`src/rtl/seq_gen_serial.sv`:
```
// ============================================================================
// Module   : seq_gen_serial
// Brief    : Bit-serial pattern transmitter (MSB first, repeated, zero gaps).
// Revision : 1.0  initial release
// ============================================================================
`default_nettype none

module seq_gen_serial #(
    parameter int PAT_W = 4,
    parameter int CNT_W = 4,
    parameter int GAP_W = 3
) (
    input  logic             clk,
    input  logic             reset,
    input  logic             start,
    input  logic [PAT_W-1:0] pattern,
    input  logic [CNT_W-1:0] rep_count,
    input  logic [GAP_W-1:0] gap_len,
    input  logic             abort,
    output logic             out_bit,
    output logic             out_valid,
    output logic             busy,
    output logic             done
);

    localparam int BW = (PAT_W > 1) ? $clog2(PAT_W) : 1;
    localparam logic [BW-1:0] LAST_BIT = BW'(PAT_W - 1);

    localparam logic [1:0] IDLE = 2'd0;
    localparam logic [1:0] SEND = 2'd1;
    localparam logic [1:0] GAP  = 2'd2;
    localparam logic [1:0] DONE = 2'd3;

    logic [1:0]       state_q,  state_d;
    logic [PAT_W-1:0] pat_q,    pat_d;
    logic [PAT_W-1:0] sr_q,     sr_d;
    logic [CNT_W-1:0] rem_q,    rem_d;
    logic [GAP_W-1:0] gap_q,    gap_d;
    logic [GAP_W-1:0] gcnt_q,   gcnt_d;
    logic [BW-1:0]    bcnt_q,   bcnt_d;
    logic             bit_q,    bit_d;
    logic             valid_q,  valid_d;
    logic             busy_q,   busy_d;
    logic             done_q,   done_d;
    logic [PAT_W-1:0] sr_shift;

    // The MSB of sr_q is always the bit currently on out_bit.
    assign sr_shift = sr_q << 1;

    always_comb begin
        state_d = state_q;
        pat_d   = pat_q;
        sr_d    = sr_q;
        rem_d   = rem_q;
        gap_d   = gap_q;
        gcnt_d  = gcnt_q;
        bcnt_d  = bcnt_q;
        bit_d   = 1'b0;
        valid_d = 1'b0;
        busy_d  = 1'b0;
        done_d  = 1'b0;

        case (state_q)
            IDLE: begin
                if (start && !abort) begin
                    pat_d  = pattern;
                    sr_d   = pattern;
                    rem_d  = rep_count;
                    gap_d  = gap_len;
                    gcnt_d = '0;
                    bcnt_d = '0;
                    busy_d = 1'b1;
                    if (rep_count == '0) begin
                        state_d = DONE;
                        done_d  = 1'b1;
                    end else begin
                        state_d = SEND;
                        valid_d = 1'b1;
                        bit_d   = pattern[PAT_W-1];
                    end
                end
            end
            SEND: begin
                busy_d  = 1'b1;
                valid_d = 1'b1;
                if (bcnt_q != LAST_BIT) begin
                    sr_d   = sr_shift;
                    bcnt_d = bcnt_q + BW'(1);
                    bit_d  = sr_shift[PAT_W-1];
                end else begin
                    rem_d  = rem_q - CNT_W'(1);
                    bcnt_d = '0;
                    if (rem_q == CNT_W'(1)) begin
                        state_d = DONE;
                        valid_d = 1'b0;
                        done_d  = 1'b1;
                    end else if (gap_q != '0) begin
                        state_d = GAP;
                        gcnt_d  = GAP_W'(1);
                    end else begin
                        sr_d  = pat_q;
                        bit_d = pat_q[PAT_W-1];
                    end
                end
            end
            GAP: begin
                busy_d  = 1'b1;
                valid_d = 1'b1;
                if (gcnt_q == gap_q) begin
                    state_d = SEND;
                    sr_d    = pat_q;
                    bit_d   = pat_q[PAT_W-1];
                end else begin
                    gcnt_d = gcnt_q + GAP_W'(1);
                end
            end
            DONE: begin
                state_d = IDLE;
            end
            default: begin
                state_d = IDLE;
            end
        endcase

        // Cancel overrides every transition; all outputs drop together.
        if (abort && (state_q != IDLE)) begin
            state_d = IDLE;
            bit_d   = 1'b0;
            valid_d = 1'b0;
            busy_d  = 1'b0;
            done_d  = 1'b0;
        end
    end

    always_ff @(posedge clk or posedge reset) begin
        if (reset) begin
            state_q <= IDLE;
            pat_q   <= '0;
            sr_q    <= '0;
            rem_q   <= '0;
            gap_q   <= '0;
            gcnt_q  <= '0;
            bcnt_q  <= '0;
            bit_q   <= 1'b0;
            valid_q <= 1'b0;
            busy_q  <= 1'b0;
            done_q  <= 1'b0;
        end else begin
            state_q <= state_d;
            pat_q   <= pat_d;
            sr_q    <= sr_d;
            rem_q   <= rem_d;
            gap_q   <= gap_d;
            gcnt_q  <= gcnt_d;
            bcnt_q  <= bcnt_d;
            bit_q   <= bit_d;
            valid_q <= valid_d;
            busy_q  <= busy_d;
            done_q  <= done_d;
        end
    end

    assign out_bit   = bit_q;
    assign out_valid = valid_q;
    assign busy      = busy_q;
    assign done      = done_q;

endmodule

`default_nettype wire

```
`config.mk`:
```
export PLATFORM = asap7
export DESIGN_NAME = seq_gen_serial
export DESIGN_NICKNAME = d
export VERILOG_FILES = /design/src/rtl/seq_gen_serial.sv
export SDC_FILE = /design/constraint.sdc
export NUM_CORES = 1
export LEC_CHECK = 0
export BUFFER_PORTS_ARGS = -buffer_cell BUFx4_ASAP7_75t_R
export CORE_MARGIN = 1
export CORE_UTILIZATION = 45
export CORNER = TC
export CTS_BUF_LIST = BUFx4_ASAP7_75t_R BUFx8_ASAP7_75t_R
export CTS_CLUSTER_SIZE = 24
export DETAILED_ROUTE_END_ITERATION = 12
export PLACE_DENSITY = 0.65
export SETUP_SLACK_MARGIN = 30.0
export SYNTH_ARGS = -nofsm -noshare
export SYNTH_HDL_FRONTEND = slang
export SYNTH_SLANG_ARGS = --single-unit
```
`constraint.sdc`:
```
# times in ps, capacitances in fF
create_clock -name clk -period 580 [get_ports clk]
set_clock_uncertainty 20 [all_clocks]
set_input_delay 145 -clock clk [delete_from_list [all_inputs] [get_ports clk]]
set_output_delay 145 -clock clk [all_outputs]
set_load 2 [all_outputs]
```
# == Yosys cells after proc, flatten, opt, wreduce, memory -nomap -nowiden ==
# Index checks and enable logic that the tools add are counted.
# classes
reduce_logical,16
eq_ne,18
addsub,3
mux,49
# ops
cell,count
$mux W3,10
$mux W1,19
$mux W2,9
$pmux W3 S3,2
$ne A3 B3 Y1 const B,5
$ne A2 B2 Y1 const B,7
$mux W4,2
$pmux W2 S4,1
$pmux W4 S2,1
$pmux W1 S3,2
$reduce_and A6 Y1,1
$reduce_bool A3 Y1,2
$reduce_and A5 Y1,1
$eq A2 B2 Y1 const B,2
$eq A4 B1 Y1 const B,1
$logic_not A4 Y1,1
$ne A4 B4 Y1 const B,1
$pmux W1 S2,2
$pmux W2 S2,1
$reduce_and A2 Y1,2
$reduce_and A4 Y1,1
$reduce_bool A2 Y1,2
$sub A4 B1 Y4 const B,1
$add A3 B1 Y3 const B,1
8 further kinds,9
# word_totals
elab_cells,97
inputBits,15
reg_bits,25
output_inout_bits,4

# == Depth between registers and ports, before layout ==
# Gate-level depths: netlist of run 1.
# depth
ltp_word,6
mapped_depth,7

# == Worst setup path before layout of run 1 ==
# Ideal clock, no wire load.
# synth_path
kind,input port to flip-flop
from,input start
to,register rem_q[0]
setup_slack_ps,242.1
setup_ps,18.8
path_buffers,1
stages,6
arrival_time_ps,299.1
cell_sequence,INVx1 OR3x1 BUFx2 NAND2x1 AND3x1 OR3x1
# synth_via
elab_chain_cells,3
# synth_rtl
item,line_no,source
"start, declared",15,"input logic start,"
$logic_and A1 B1 Y1,65,if (start && !abort) begin
$ne A2 B2 Y1 (no line),n/a,
$reduce_and A3 Y1 (no line),n/a,
"end signal, assigned",152,rem_q <= rem_d;
"end, declared",37,"logic [CNT_W-1:0] rem_q, rem_d;"
# No other way between the ends.
# A chain may end at the register's enable or synchronous reset.

# == Final worst setup path of run 1 ==
# layout_path
from,register state_q[1]
to,register sr_q[2]
# layout_via
elab_chain_cells,3
# layout_rtl
item,line_no,source
"start, declared",34,"logic [1:0] state_q, state_d;"
"start signal, assigned",149,state_q <= state_d;
"$eq A2 B1 Y1, or another cell as far along",63,case (state_q)
"$ne A3 B3 Y1 (no line), or another cell as far along",n/a,
$reduce_and A5 Y1 (no line),n/a,
"end signal, assigned",151,sr_q <= sr_d;
"end, declared",36,"logic [PAT_W-1:0] sr_q, sr_d;"
# Parallel ways exist; a longest one is shown, timed or not.

==> flow_summary_export.csv, run 1 <==
group,metric,value,unit
outcome,status,"completed",
timing,grt_setup_unrepaired,"no",
synth,synthFlopType,"DFFASRHQNx1",
timing,tightest_slew,209.6,ps
clocking,cts.clk_slew.worst_paths,29,ps
setup_path,worstRegToRegCells,5,
run,maxCapViolCount,0,
synth,synthXorXnorAreaFrac,2.776,%
clocking,cts.sinks,25,
route,dr.pass1.iters,2,
final_layout,drive_gt1_share,26.19,%
synth,yosysMostFrequentCell,"DFFASRHQNx1",
setup_path,critical_path_class,"reg2reg",
final_layout,fin_cells,262,
synth,yosys-top-cells-count,"DFFASRHQNx1, INVx1, NAND2x1",
hold_path,hold_end,"sr_q[0]",
timing,finalMaxSlewViolations,0,
final_layout,utilization,54.43,%
power,p_leak,0.01815,uW
placed_design,pre_cts_slack,195.3,ps
setup_path,cp-start-kind,"flop",
synth,async_flop_share,100.0,%
timing,maxSlewHeadroom,34.49,%
final_layout,fin_nets,226,
timing,finalHoldViolCount,0,
hold_path,hold_depth,1,
synth,netlist-cell-type-count,28,
timing,setup_violations,0,
synth,yosysWarnings,1,
synth,synth-compound-area-share,24.79,%
setup_path,end_kind,"flop",
clocking,postCtsSetupRepairBufs,0,
floorplan,pin_count,19,
clocking,clkLatencyLatePin,55,ps
clocking,htreeDepth,1,
synth,synth_comb_area_leader,"compound AO/OA/AOI/OAI gates",
setup_path,crit_arrival,387,ps
clocking,clk_path_buf_depth,2,
synth,ys_ff_latch,25,
power,p_per_area,9343,nW/um^2
global_routing,use_m4,1.389,%
route,drtAntennaViolNets,0,
hold_path,hp-class,"reg2reg",
floorplan,start_util,46.18,%
power,total_power,254.5,uW
synth,synthTopCellsByArea,"DFFASRHQNx1, NAND2x1, AO21x1, OR3x1, OA21x2",
synth,synth.top_cell.area_share,41.01,%
synth,ys_seq_area_share,41.01,%
global_routing,global_route.usage.m2,14.99,%
global_routing,grt.overflow.total,0,
placed_design,place_hpwl,326.5,um
clocking,cts_resized,0,
setup_path,timing.rr.end,"sr_q[2]",
placed_design,gp_congestion,0.5212,
synth,synth_fa_ha_area_share,0,%
clocking,cts_buffers,3,
route,drc,0,
setup_path,timing.rr.start,"state_q[1]",
timing,timing.final.crit_period,368.8,ps
synth,yosys.area_share.simple,24.16,%
setup_path,rrSetupSlack,211,ps
setup_path,crit_path_max_fanout,15,
floorplan,coreArea,50.04,sq um
power,peakVddDrop,0.001708,V
global_routing,top_usage_layer,"M2",
placed_design,dp.cells,258,
floorplan,dieArea,84.02,sq um
final_layout,antennaDiodeCount,0,
global_routing,grt_pass1_vias,1541,
clocking,clockRootBuffer,"BUFx4",
global_routing,grt_use_m3,12.44,%
global_routing,grt_max_degree,26,
route,via_per_inst,6.485,
global_routing,track_usage,6.356,%
timing,fin_ws,211.2,ps
synth,synth_area_leader_cell,"DFFASRHQNx1",
synth,syn_inst,171,
floorplan,die_h,9.166,um
clocking,cts_tree,"done",
route,drt_iter0_drc,23,
final_layout,syn2layout_area_growth,17.86,%
synth,synth_area,23.11,sq um
timing,max_freq,2712,MHz
floorplan,num_rows,26,
timing,tns,0,ps
clocking,cts_hold_buf,0,
route,num_vias,1699,
route,wl,431,um
setup_path,cp.required,598,ps
placed_design,portBuffers,18,
synth,avgSynthCellArea,0.1351,sq um
floorplan,die_w,9.166,um
global_routing,grt_pass1_wl,710,um
timing,finalCritPeriodShare,63.58,%
hold_path,hp-start,"sr_q[0]",
route,wire_per_inst,1.645,um
## metrics by stage
| step | hold WS [ps] | cell area [sq um] |
|---|---|---|
| 6_report | 38.81 | 27.24 |
| 3_5_place_dp | 40.70 | 26.84 |
| 5_1_grt | 40.15 | 27.24 |
| 2_1_floorplan | 35.21 | 24.16 |
| 4_1_cts | 39.52 | 27.24 |
| 3_3_place_gp | 40.62 | 26.84 |
## routing by layer
layer	routed length, um	vias to the layer above
M1	-	648
M2	165	935
M3	217	102
M4	35	14
M5	12	0
M6	0	0
M7	0	-
## sequential cells by signal, indices dropped and copies added, names as in the netlist
signal,count
gap_q,3
done,1
busy,1
rem_q,4
gcnt_q,3
state_q,2
out_valid,1
pat_q,4
bcnt_q,2
out_bit,1
sr_q,3
## kinds of logic (layout without fill, tap and decap cells)
logic type,Yosys count,count (layout)
and+or+nand+nor,62,62
AOI/OAI and AO/OA,51,51
buffers and inverters,28,43
DFF,25,25
xor gates and xnor gates,4,4
other,1,25
## report_power, final
part	switching, uW	internal, uW	leakage [uW]
logic	56.9	64.0	0.0134
clock network	16.6	10.3	0.000460
registers	27.9	78.7	0.00433
## worst max path at each step
stage | start | to | cells after the start
after floorplan | start | rem_q[0] | 6
after global placement | start | rem_q[0] | 7
after detailed placement | start | rem_q[0] | 7
after CTS | state_q[1] | sr_q[2] | 5
after global routing | state_q[1] | sr_q[2] | 5
final | state_q[1] | sr_q[2] | 5
## cell usage in the layout (no fill, tap or decap), drive strengths merged
cell,synthesis,routed
AND2,4,4
AND3,11,11
AND4,4,4
AND5,2,2
AO21,14,14
AO222,1,1
AO32,2,2
AOI21,5,5
AOI22,3,3
BUF,8,22
DFFASRHQN,25,25
INV,20,21
NAND2,17,17
NOR2,5,5
OA21,10,10
OA211,6,6
OA31,1,1
OAI21,6,6
OAI22,3,3
OR2,5,5
OR3,12,12
OR4,2,2
TIEHI,1,25
XNOR2,3,3
XOR2,1,1
## layout make-up
class | instances | area [sq um]
repair buffers | 19 | 1.925
clock inverters | 1 | 0.08748
inverters | 20 | 0.8748
clock buffers | 3 | 0.3062
multi-input cells | 117 | 11.96
well taps | 52 | 1.516
fillers | 262 | 22.80
tie cells | 25 | 1.094
flip-flops and latches | 25 | 9.477
## critical path, stage by stage (launching register included)
cell,delay [ps]
DFFASRHQNx1,111
INVx1,43
OR3x1,65
OA211x2,53
OA211x2,42
AOI21x1,14
Power figures use the tool's default switching activity.
==> inputs of run 2 (changes only) <==
--- a/config.mk
+++ b/config.mk
@@ -5,6 +5,7 @@
 export SDC_FILE = /design/constraint.sdc
 export NUM_CORES = 1
 export LEC_CHECK = 0
+export ABC_AREA = 1
 export BUFFER_PORTS_ARGS = -buffer_cell BUFx4_ASAP7_75t_R
 export CORE_MARGIN = 1
 export CORE_UTILIZATION = 45
@@ -12,7 +13,7 @@
 export CTS_BUF_LIST = BUFx4_ASAP7_75t_R BUFx8_ASAP7_75t_R
 export CTS_CLUSTER_SIZE = 24
 export DETAILED_ROUTE_END_ITERATION = 12
-export PLACE_DENSITY = 0.65
+export PLACE_DENSITY = 0.67
 export SETUP_SLACK_MARGIN = 30.0
 export SYNTH_ARGS = -nofsm -noshare
 export SYNTH_HDL_FRONTEND = slang
==> constraint.sdc (replaced) <==
# times in ps, capacitances in fF
create_clock -name clk -period 330 [get_ports clk]
set_clock_uncertainty 20 [all_clocks]
set_input_delay 82.5 -clock clk [delete_from_list [all_inputs] [get_ports clk]]
set_output_delay 82.5 -clock clk [all_outputs]
set_load 2 [all_outputs]
==> flow_summary_export.csv, run 2 <==
group,metric,value,unit
route,drtAntennaViolNets,0,
setup_path,crit_path_max_fanout,9,
setup_path,timing.rr.end,"gcnt_q[1]",
synth,synth.top_cell.area_share,37.27,%
hold_path,hold_end,"gap_q[2]",
route,wire_per_inst,1.426,um
clocking,clk_path_buf_depth,2,
final_layout,regArea,9.477,sq um
setup_path,cpMostUsedCell,"OAI21x1",
floorplan,num_rows,27,
global_routing,grt.overflow.total,0,
synth,ys_seq_area_share,37.27,%
route,drc,0,
final_layout,multiInputGateArea,14.06,sq um
setup_path,path_cells,"BUFx3 -> XNOR2x2 -> OAI21x1 -> NAND3x1 -> OAI21x1 -> NAND2x2",
setup_path,cp.required,350,ps
final_layout,syn2layout_area_growth,19.61,%
floorplan,start_util,46.81,%
run,maxCapViolCount,0,
placed_design,portBuffers,18,
setup_path,worstRegToRegCells,6,
clocking,cts_buffers,3,
timing,tightest_slew,76.38,ps
synth,synth_area_leader_cell,"DFFASRHQNx1",
global_routing,track_usage,6.167,%
placed_design,gp_congestion,0.5317,
timing,finalCritPeriodShare,85.24,%
clocking,clockRootBuffer,"BUFx4",
clocking,cts.sinks,25,
setup_path,slowest_delay,60,ps
setup_path,timing.rr.start,"state_q[1]",
setup_path,crit_arrival,302,ps
clocking,postCtsSetupRepairBufs,0,
synth,synthFlopType,"DFFASRHQNx1",
synth,synth_area,25.43,sq um
synth,yosysWarnings,1,
synth,avgSynthCellArea,0.1367,sq um
route,num_vias,1696,
clocking,cts_resized,0,
synth,ys_ff_latch,25,
setup_path,critical_path_class,"reg2reg",
clocking,htreeDepth,1,
final_layout,final_cell_mix,"INVx1, DFFASRHQNx1, TIEHIx1",
route,drt_iter0_drc,24,
timing,setup_violations,0,
hold_path,hp-class,"in2reg",
timing,finalMaxSlewViolations,0,
synth,netlist-cell-type-count,28,
clocking,cts_tree,"done",
placed_design,place_hpwl,328.3,um
final_layout,fin_nets,251,
timing,fin_ws,48.71,ps
final_layout,antennaDiodeCount,0,
final_layout,fill_cells,314,
clocking,cts_hold_buf,0,
final_layout,final_common_cell,"INVx1",
power,p_per_area,20200,nW/um^2
timing,maxSlewHeadroom,76.13,%
timing,tns,0,ps
setup_path,slowest_stage,"DFFASRHQNx1",
setup_path,end_kind,"flop",
synth,synthTopCellsByArea,"DFFASRHQNx1, OAI21x1, AO21x1, NAND2x1, NOR2x1",
route,dr.pass1.iters,2,
synth,yosysMostFrequentCell,"INVx1",
timing,max_freq,3555,MHz
outcome,status,"completed",
global_routing,grt_pass1_wl,690,um
synth,yosys-top-cells-count,"INVx1, DFFASRHQNx1, AO21x1",
synth,async_flop_share,100.0,%
setup_path,rrSetupSlack,49,ps
power,p_leak,0.01979,uW
synth,syn_inst,186,
hold_path,hold_depth,2,
global_routing,grt_max_degree,26,
global_routing,grt_pass1_vias,1550,
hold_path,hp-start,"gap_len[2]",
floorplan,pin_count,19,
placed_design,pre_cts_slack,31.25,ps
floorplan,dieArea,90.57,sq um
power,peakVddDrop,0.003771,V
clocking,clkLatencyLatePin,56,ps
route,via_per_inst,5.869,
setup_path,cp-start-kind,"flop",
floorplan,die_w,9.517,um
timing,timing.final.crit_period,281.3,ps
timing,finalHoldViolCount,0,
floorplan,coreArea,54.33,sq um
final_layout,reg_top3,"pat_q (4), rem_q (4)",
route,wl,412,um
floorplan,die_h,9.517,um
final_layout,drive_gt1_share,28.09,%
timing,grt_setup_unrepaired,"no",
clocking,cts.clk_slew.worst_paths,29,ps
-- run 2: worst max path at each step --
| stage | depth (start not counted) | end | from |
|---|---|---|---|
| 2_1_floorplan | 7 | gcnt_q[0] | state_q[0] |
| 3_3_place_gp | 7 | gcnt_q[1] | abort |
| 3_5_place_dp | 7 | sr_q[1] | abort |
| 4_1_cts | 7 | sr_q[0] | state_q[0] |
| 5_1_grt | 7 | sr_q[0] | state_q[0] |
| 6_report | 6 | gcnt_q[1] | state_q[1] |
-- run 2: layout make-up --
class	instances	area share (%)
inverter	31	4.890
tie	25	3.595
multi-input combinational	126	46.21
clock buffer	3	1.007
clock inverter	1	0.1918
timing repair buffer	24	7.766
tap	54	5.177
sequential	25	31.16
-- run 2: where the power goes --
part           switching, uW  total [uW]  internal (uW)
sequential              36.4         178            141
combinational            226         391            165
clock                   28.4        45.9           17.4
total                    291         614            324
-- run 2: per-stage QoR --
stage	cells	hold slack (ps)	area [sq um]	utilization, %	power (uW)
3_5_place_dp	284	45.00	29.96	55.15	571.4
4_1_cts	288	30.70	30.33	55.82	616.9
5_1_grt	289	29.42	30.41	55.99	639.7
2_1_floorplan	210	41.75	26.48	-	527.6
3_3_place_gp	284	46.09	29.96	55.15	570.7
6_report	289	31.54	30.41	55.99	614.5
-- run 2: critical path, delay by kind of cell, from the launching register on --
family,cells,cell delay (ps)
buffers and inverters,1,33
DFF,1,60
and+or+nand+nor,2,55
AOI/OAI and AO/OA,2,52
xor gates and xnor gates,1,45
-- run 2: layer usage --
| layer | up-vias | track usage [%] | wire, um |
|---|---|---|---|
| M6 | 0 | 0 | 0 |
| M2 | 935 | 13.54 | 163 |
| M3 | 75 | 12.52 | 201 |
| M1 | 668 | - | - |
| M4 | 18 | 1.378 | 27 |
| M7 | - | 0 | 0 |
| M5 | 0 | 2.639 | 20 |
-- run 2: kinds of logic (layout without fill, tap and decap cells) --
family	count (synthesis)	in the layout	share of synthesized area, %
compound gates	53	53	22.25
xor+xnor	6	6	3.784
buf+inv	34	59	7.282
flops	25	25	37.27
other cells	1	25	0.1720
simple gates	67	67	29.24
==> inputs of run 3 (changes only) <==
--- a/config.mk
+++ b/config.mk
@@ -7,6 +7,7 @@
 export LEC_CHECK = 0
 export ABC_AREA = 1
 export BUFFER_PORTS_ARGS = -buffer_cell BUFx4_ASAP7_75t_R
+export CORE_ASPECT_RATIO = 2
 export CORE_MARGIN = 1
 export CORE_UTILIZATION = 45
 export CORNER = TC
==> flow_summary_export.csv, run 3 (synthesis gave the netlist of run 2 again) <==
group,metric,value,unit
timing,maxSlewHeadroom,75.54,%
global_routing,grt_max_degree,26,
final_layout,final_cell_mix,"INVx1, DFFASRHQNx1, TIEHIx1",
route,drt_iter0_drc,10,
placed_design,place_hpwl,356.7,um
hold_path,hp-class,"in2reg",
route,drtAntennaViolNets,0,
clocking,htreeDepth,1,
power,total_power,619.3,uW
power,p_sw_share,47.30,%
global_routing,track_usage,6.264,%
global_routing,use_m4,1.079,%
power,p_sw,292.9,uW
timing,finalHoldViolCount,0,
final_layout,regArea,9.477,sq um
clocking,cts.sinks,25,
clocking,cts_resized,0,
final_layout,multiInputGateArea,14.06,sq um
timing,timing.final.crit_period,284.5,ps
clocking,cts_buffers,3,
floorplan,pin_count,19,
setup_path,crit_arrival,303,ps
final_layout,final_common_cell,"INVx1",
floorplan,coreArea,55.16,sq um
route,via_per_inst,5.280,
setup_path,cp-start-kind,"flop",
power,p_int,326.4,uW
global_routing,grt_pass1_wl,740,um
clocking,clk_path_buf_depth,2,
final_layout,utilization,56.57,%
placed_design,portBuffers,18,
clocking,clkLatencyLatePin,54,ps
power,p_seq_share,28.7,%
floorplan,die_h,12.63,um
clocking,cts_hold_buf,0,
final_layout,reg_top3,"pat_q (4), rem_q (4)",
clocking,clockRootBuffer,"BUFx4",
timing,finalCritPeriodShare,86.22,%
timing,setup_violations,0,
route,wire_per_inst,1.369,um
floorplan,start_util,46.10,%
power,combPwrFrac,64.1,%
route,num_vias,1658,
route,drc,0,
final_layout,finalInstanceArea,31.20,sq um
placed_design,dp.cells,309,
clocking,cts.clk_slew.worst_paths,26,ps
timing,finalMaxSlewViolations,0,
setup_path,end_kind,"flop",
timing,tns,0,ps
route,dr.pass1.iters,2,
power,p_clk_share,7.2,%
floorplan,die_w,7.315,um
power,p_per_area,19850,nW/um^2
final_layout,syn2layout_area_growth,22.70,%
placed_design,placed_cell_area,30.75,sq um
global_routing,global_route.usage.m2,12.01,%
floorplan,dieArea,92.39,sq um
setup_path,crit_path_max_fanout,4,
power,peakVddDrop,0.007469,V
final_layout,drive_gt1_share,28.39,%
outcome,status,"completed",
timing,tightest_slew,78.29,ps
route,wl,430,um
power,p_leak,0.01987,uW
floorplan,num_rows,39,
run,maxCapViolCount,0,
timing,grt_setup_unrepaired,"no",
global_routing,grt.overflow.total,0,
final_layout,antennaDiodeCount,0,
final_layout,fin_nets,252,
global_routing,grt_use_m3,14.65,%
placed_design,gp_congestion,0.5048,
timing,max_freq,3514,MHz
final_layout,fill_cells,328,
setup_path,cp.required,349,ps
final_layout,fin_cells,314,
clocking,cts_tree,"done",
global_routing,grt_pass1_vias,1667,
setup_path,critical_path_class,"reg2reg",
global_routing,top_usage_layer,"M3",
run 3: cell count changes in the layout (fill, tap and decap cells not counted), sizes merged:
cell	previous run	this run
BUF	27	28
run 3: worst paths after layout:
path	cells past startpoint	slack (ps)	from	to
worst max-delay path	8	45	state_q[0]	sr_q[1]
worst min-delay path	2	33	gap_len[1]	gap_q[1]
worst max register to register	8	45	state_q[0]	sr_q[1]
worst min register to register	1	43	bcnt_q[0]	bcnt_q[0]
max in group asynchronous	3	224	reset	done
min in group asynchronous	3	41	reset	pat_q[0]
run 3: per-layer routing:
| layer | wire length, um | vias up |
|---|---|---|
| M7 | 0 | - |
| M2 | 140 | 919 |
| M6 | 0 | 0 |
| M1 | - | 670 |
| M3 | 254 | 53 |
| M5 | 13 | 0 |
| M4 | 22 | 16 |
run 3: through the flow:
| stage | hold WS, ps | setup slack, ps |
|---|---|---|
| final | 32.97 | 45.46 |
| after global routing | 31.64 | 37.36 |
| after CTS | 32.01 | 38.17 |
| after detailed placement | 44.36 | 29.15 |
| after global placement | 43.83 | 31.78 |
| after floorplan | 41.75 | 54.43 |
run 3: layout make-up:
type / instances / share of cell area [%]
tie cells: 25 / 3.505
well taps: 78 / 7.290
multi-input cells: 126 / 45.05
clock buffers: 3 / 0.9813
inverters: 31 / 4.766
clock inverters: 1 / 0.1869
repair buffers: 25 / 7.850
flip-flops and latches: 25 / 30.37
run 3: timing repair:
| action | in CTS | in global routing |
|---|---|---|
| setup endpoints to repair | 0 | 3 |
| setup buffers | 0 | 1 |
| hold endpoints to repair | 0 | 0 |
run 3: worst max-delay path, cell delays in order, from the launching register on:
cell         delay [ps]
DFFASRHQNx1          81
BUFx3                32
BUFx3                21
NOR2x2               15
BUFx3                26
NAND2x1              15
AO21x1               25
AND2x2               21
OAI21x1              11
run 3: power groups by stage:
| stage | Clock, uW | Sequential, uW | Combinational (uW) |
|---|---|---|---|
| after global routing | 47.6 | 181 | 417 |
| after floorplan | 0 | 179 | 349 |
| after detailed placement | 0 | 182 | 394 |
| final | 44.5 | 178 | 397 |
| after global placement | 0 | 182 | 392 |
| after CTS | 45.8 | 179 | 395 |
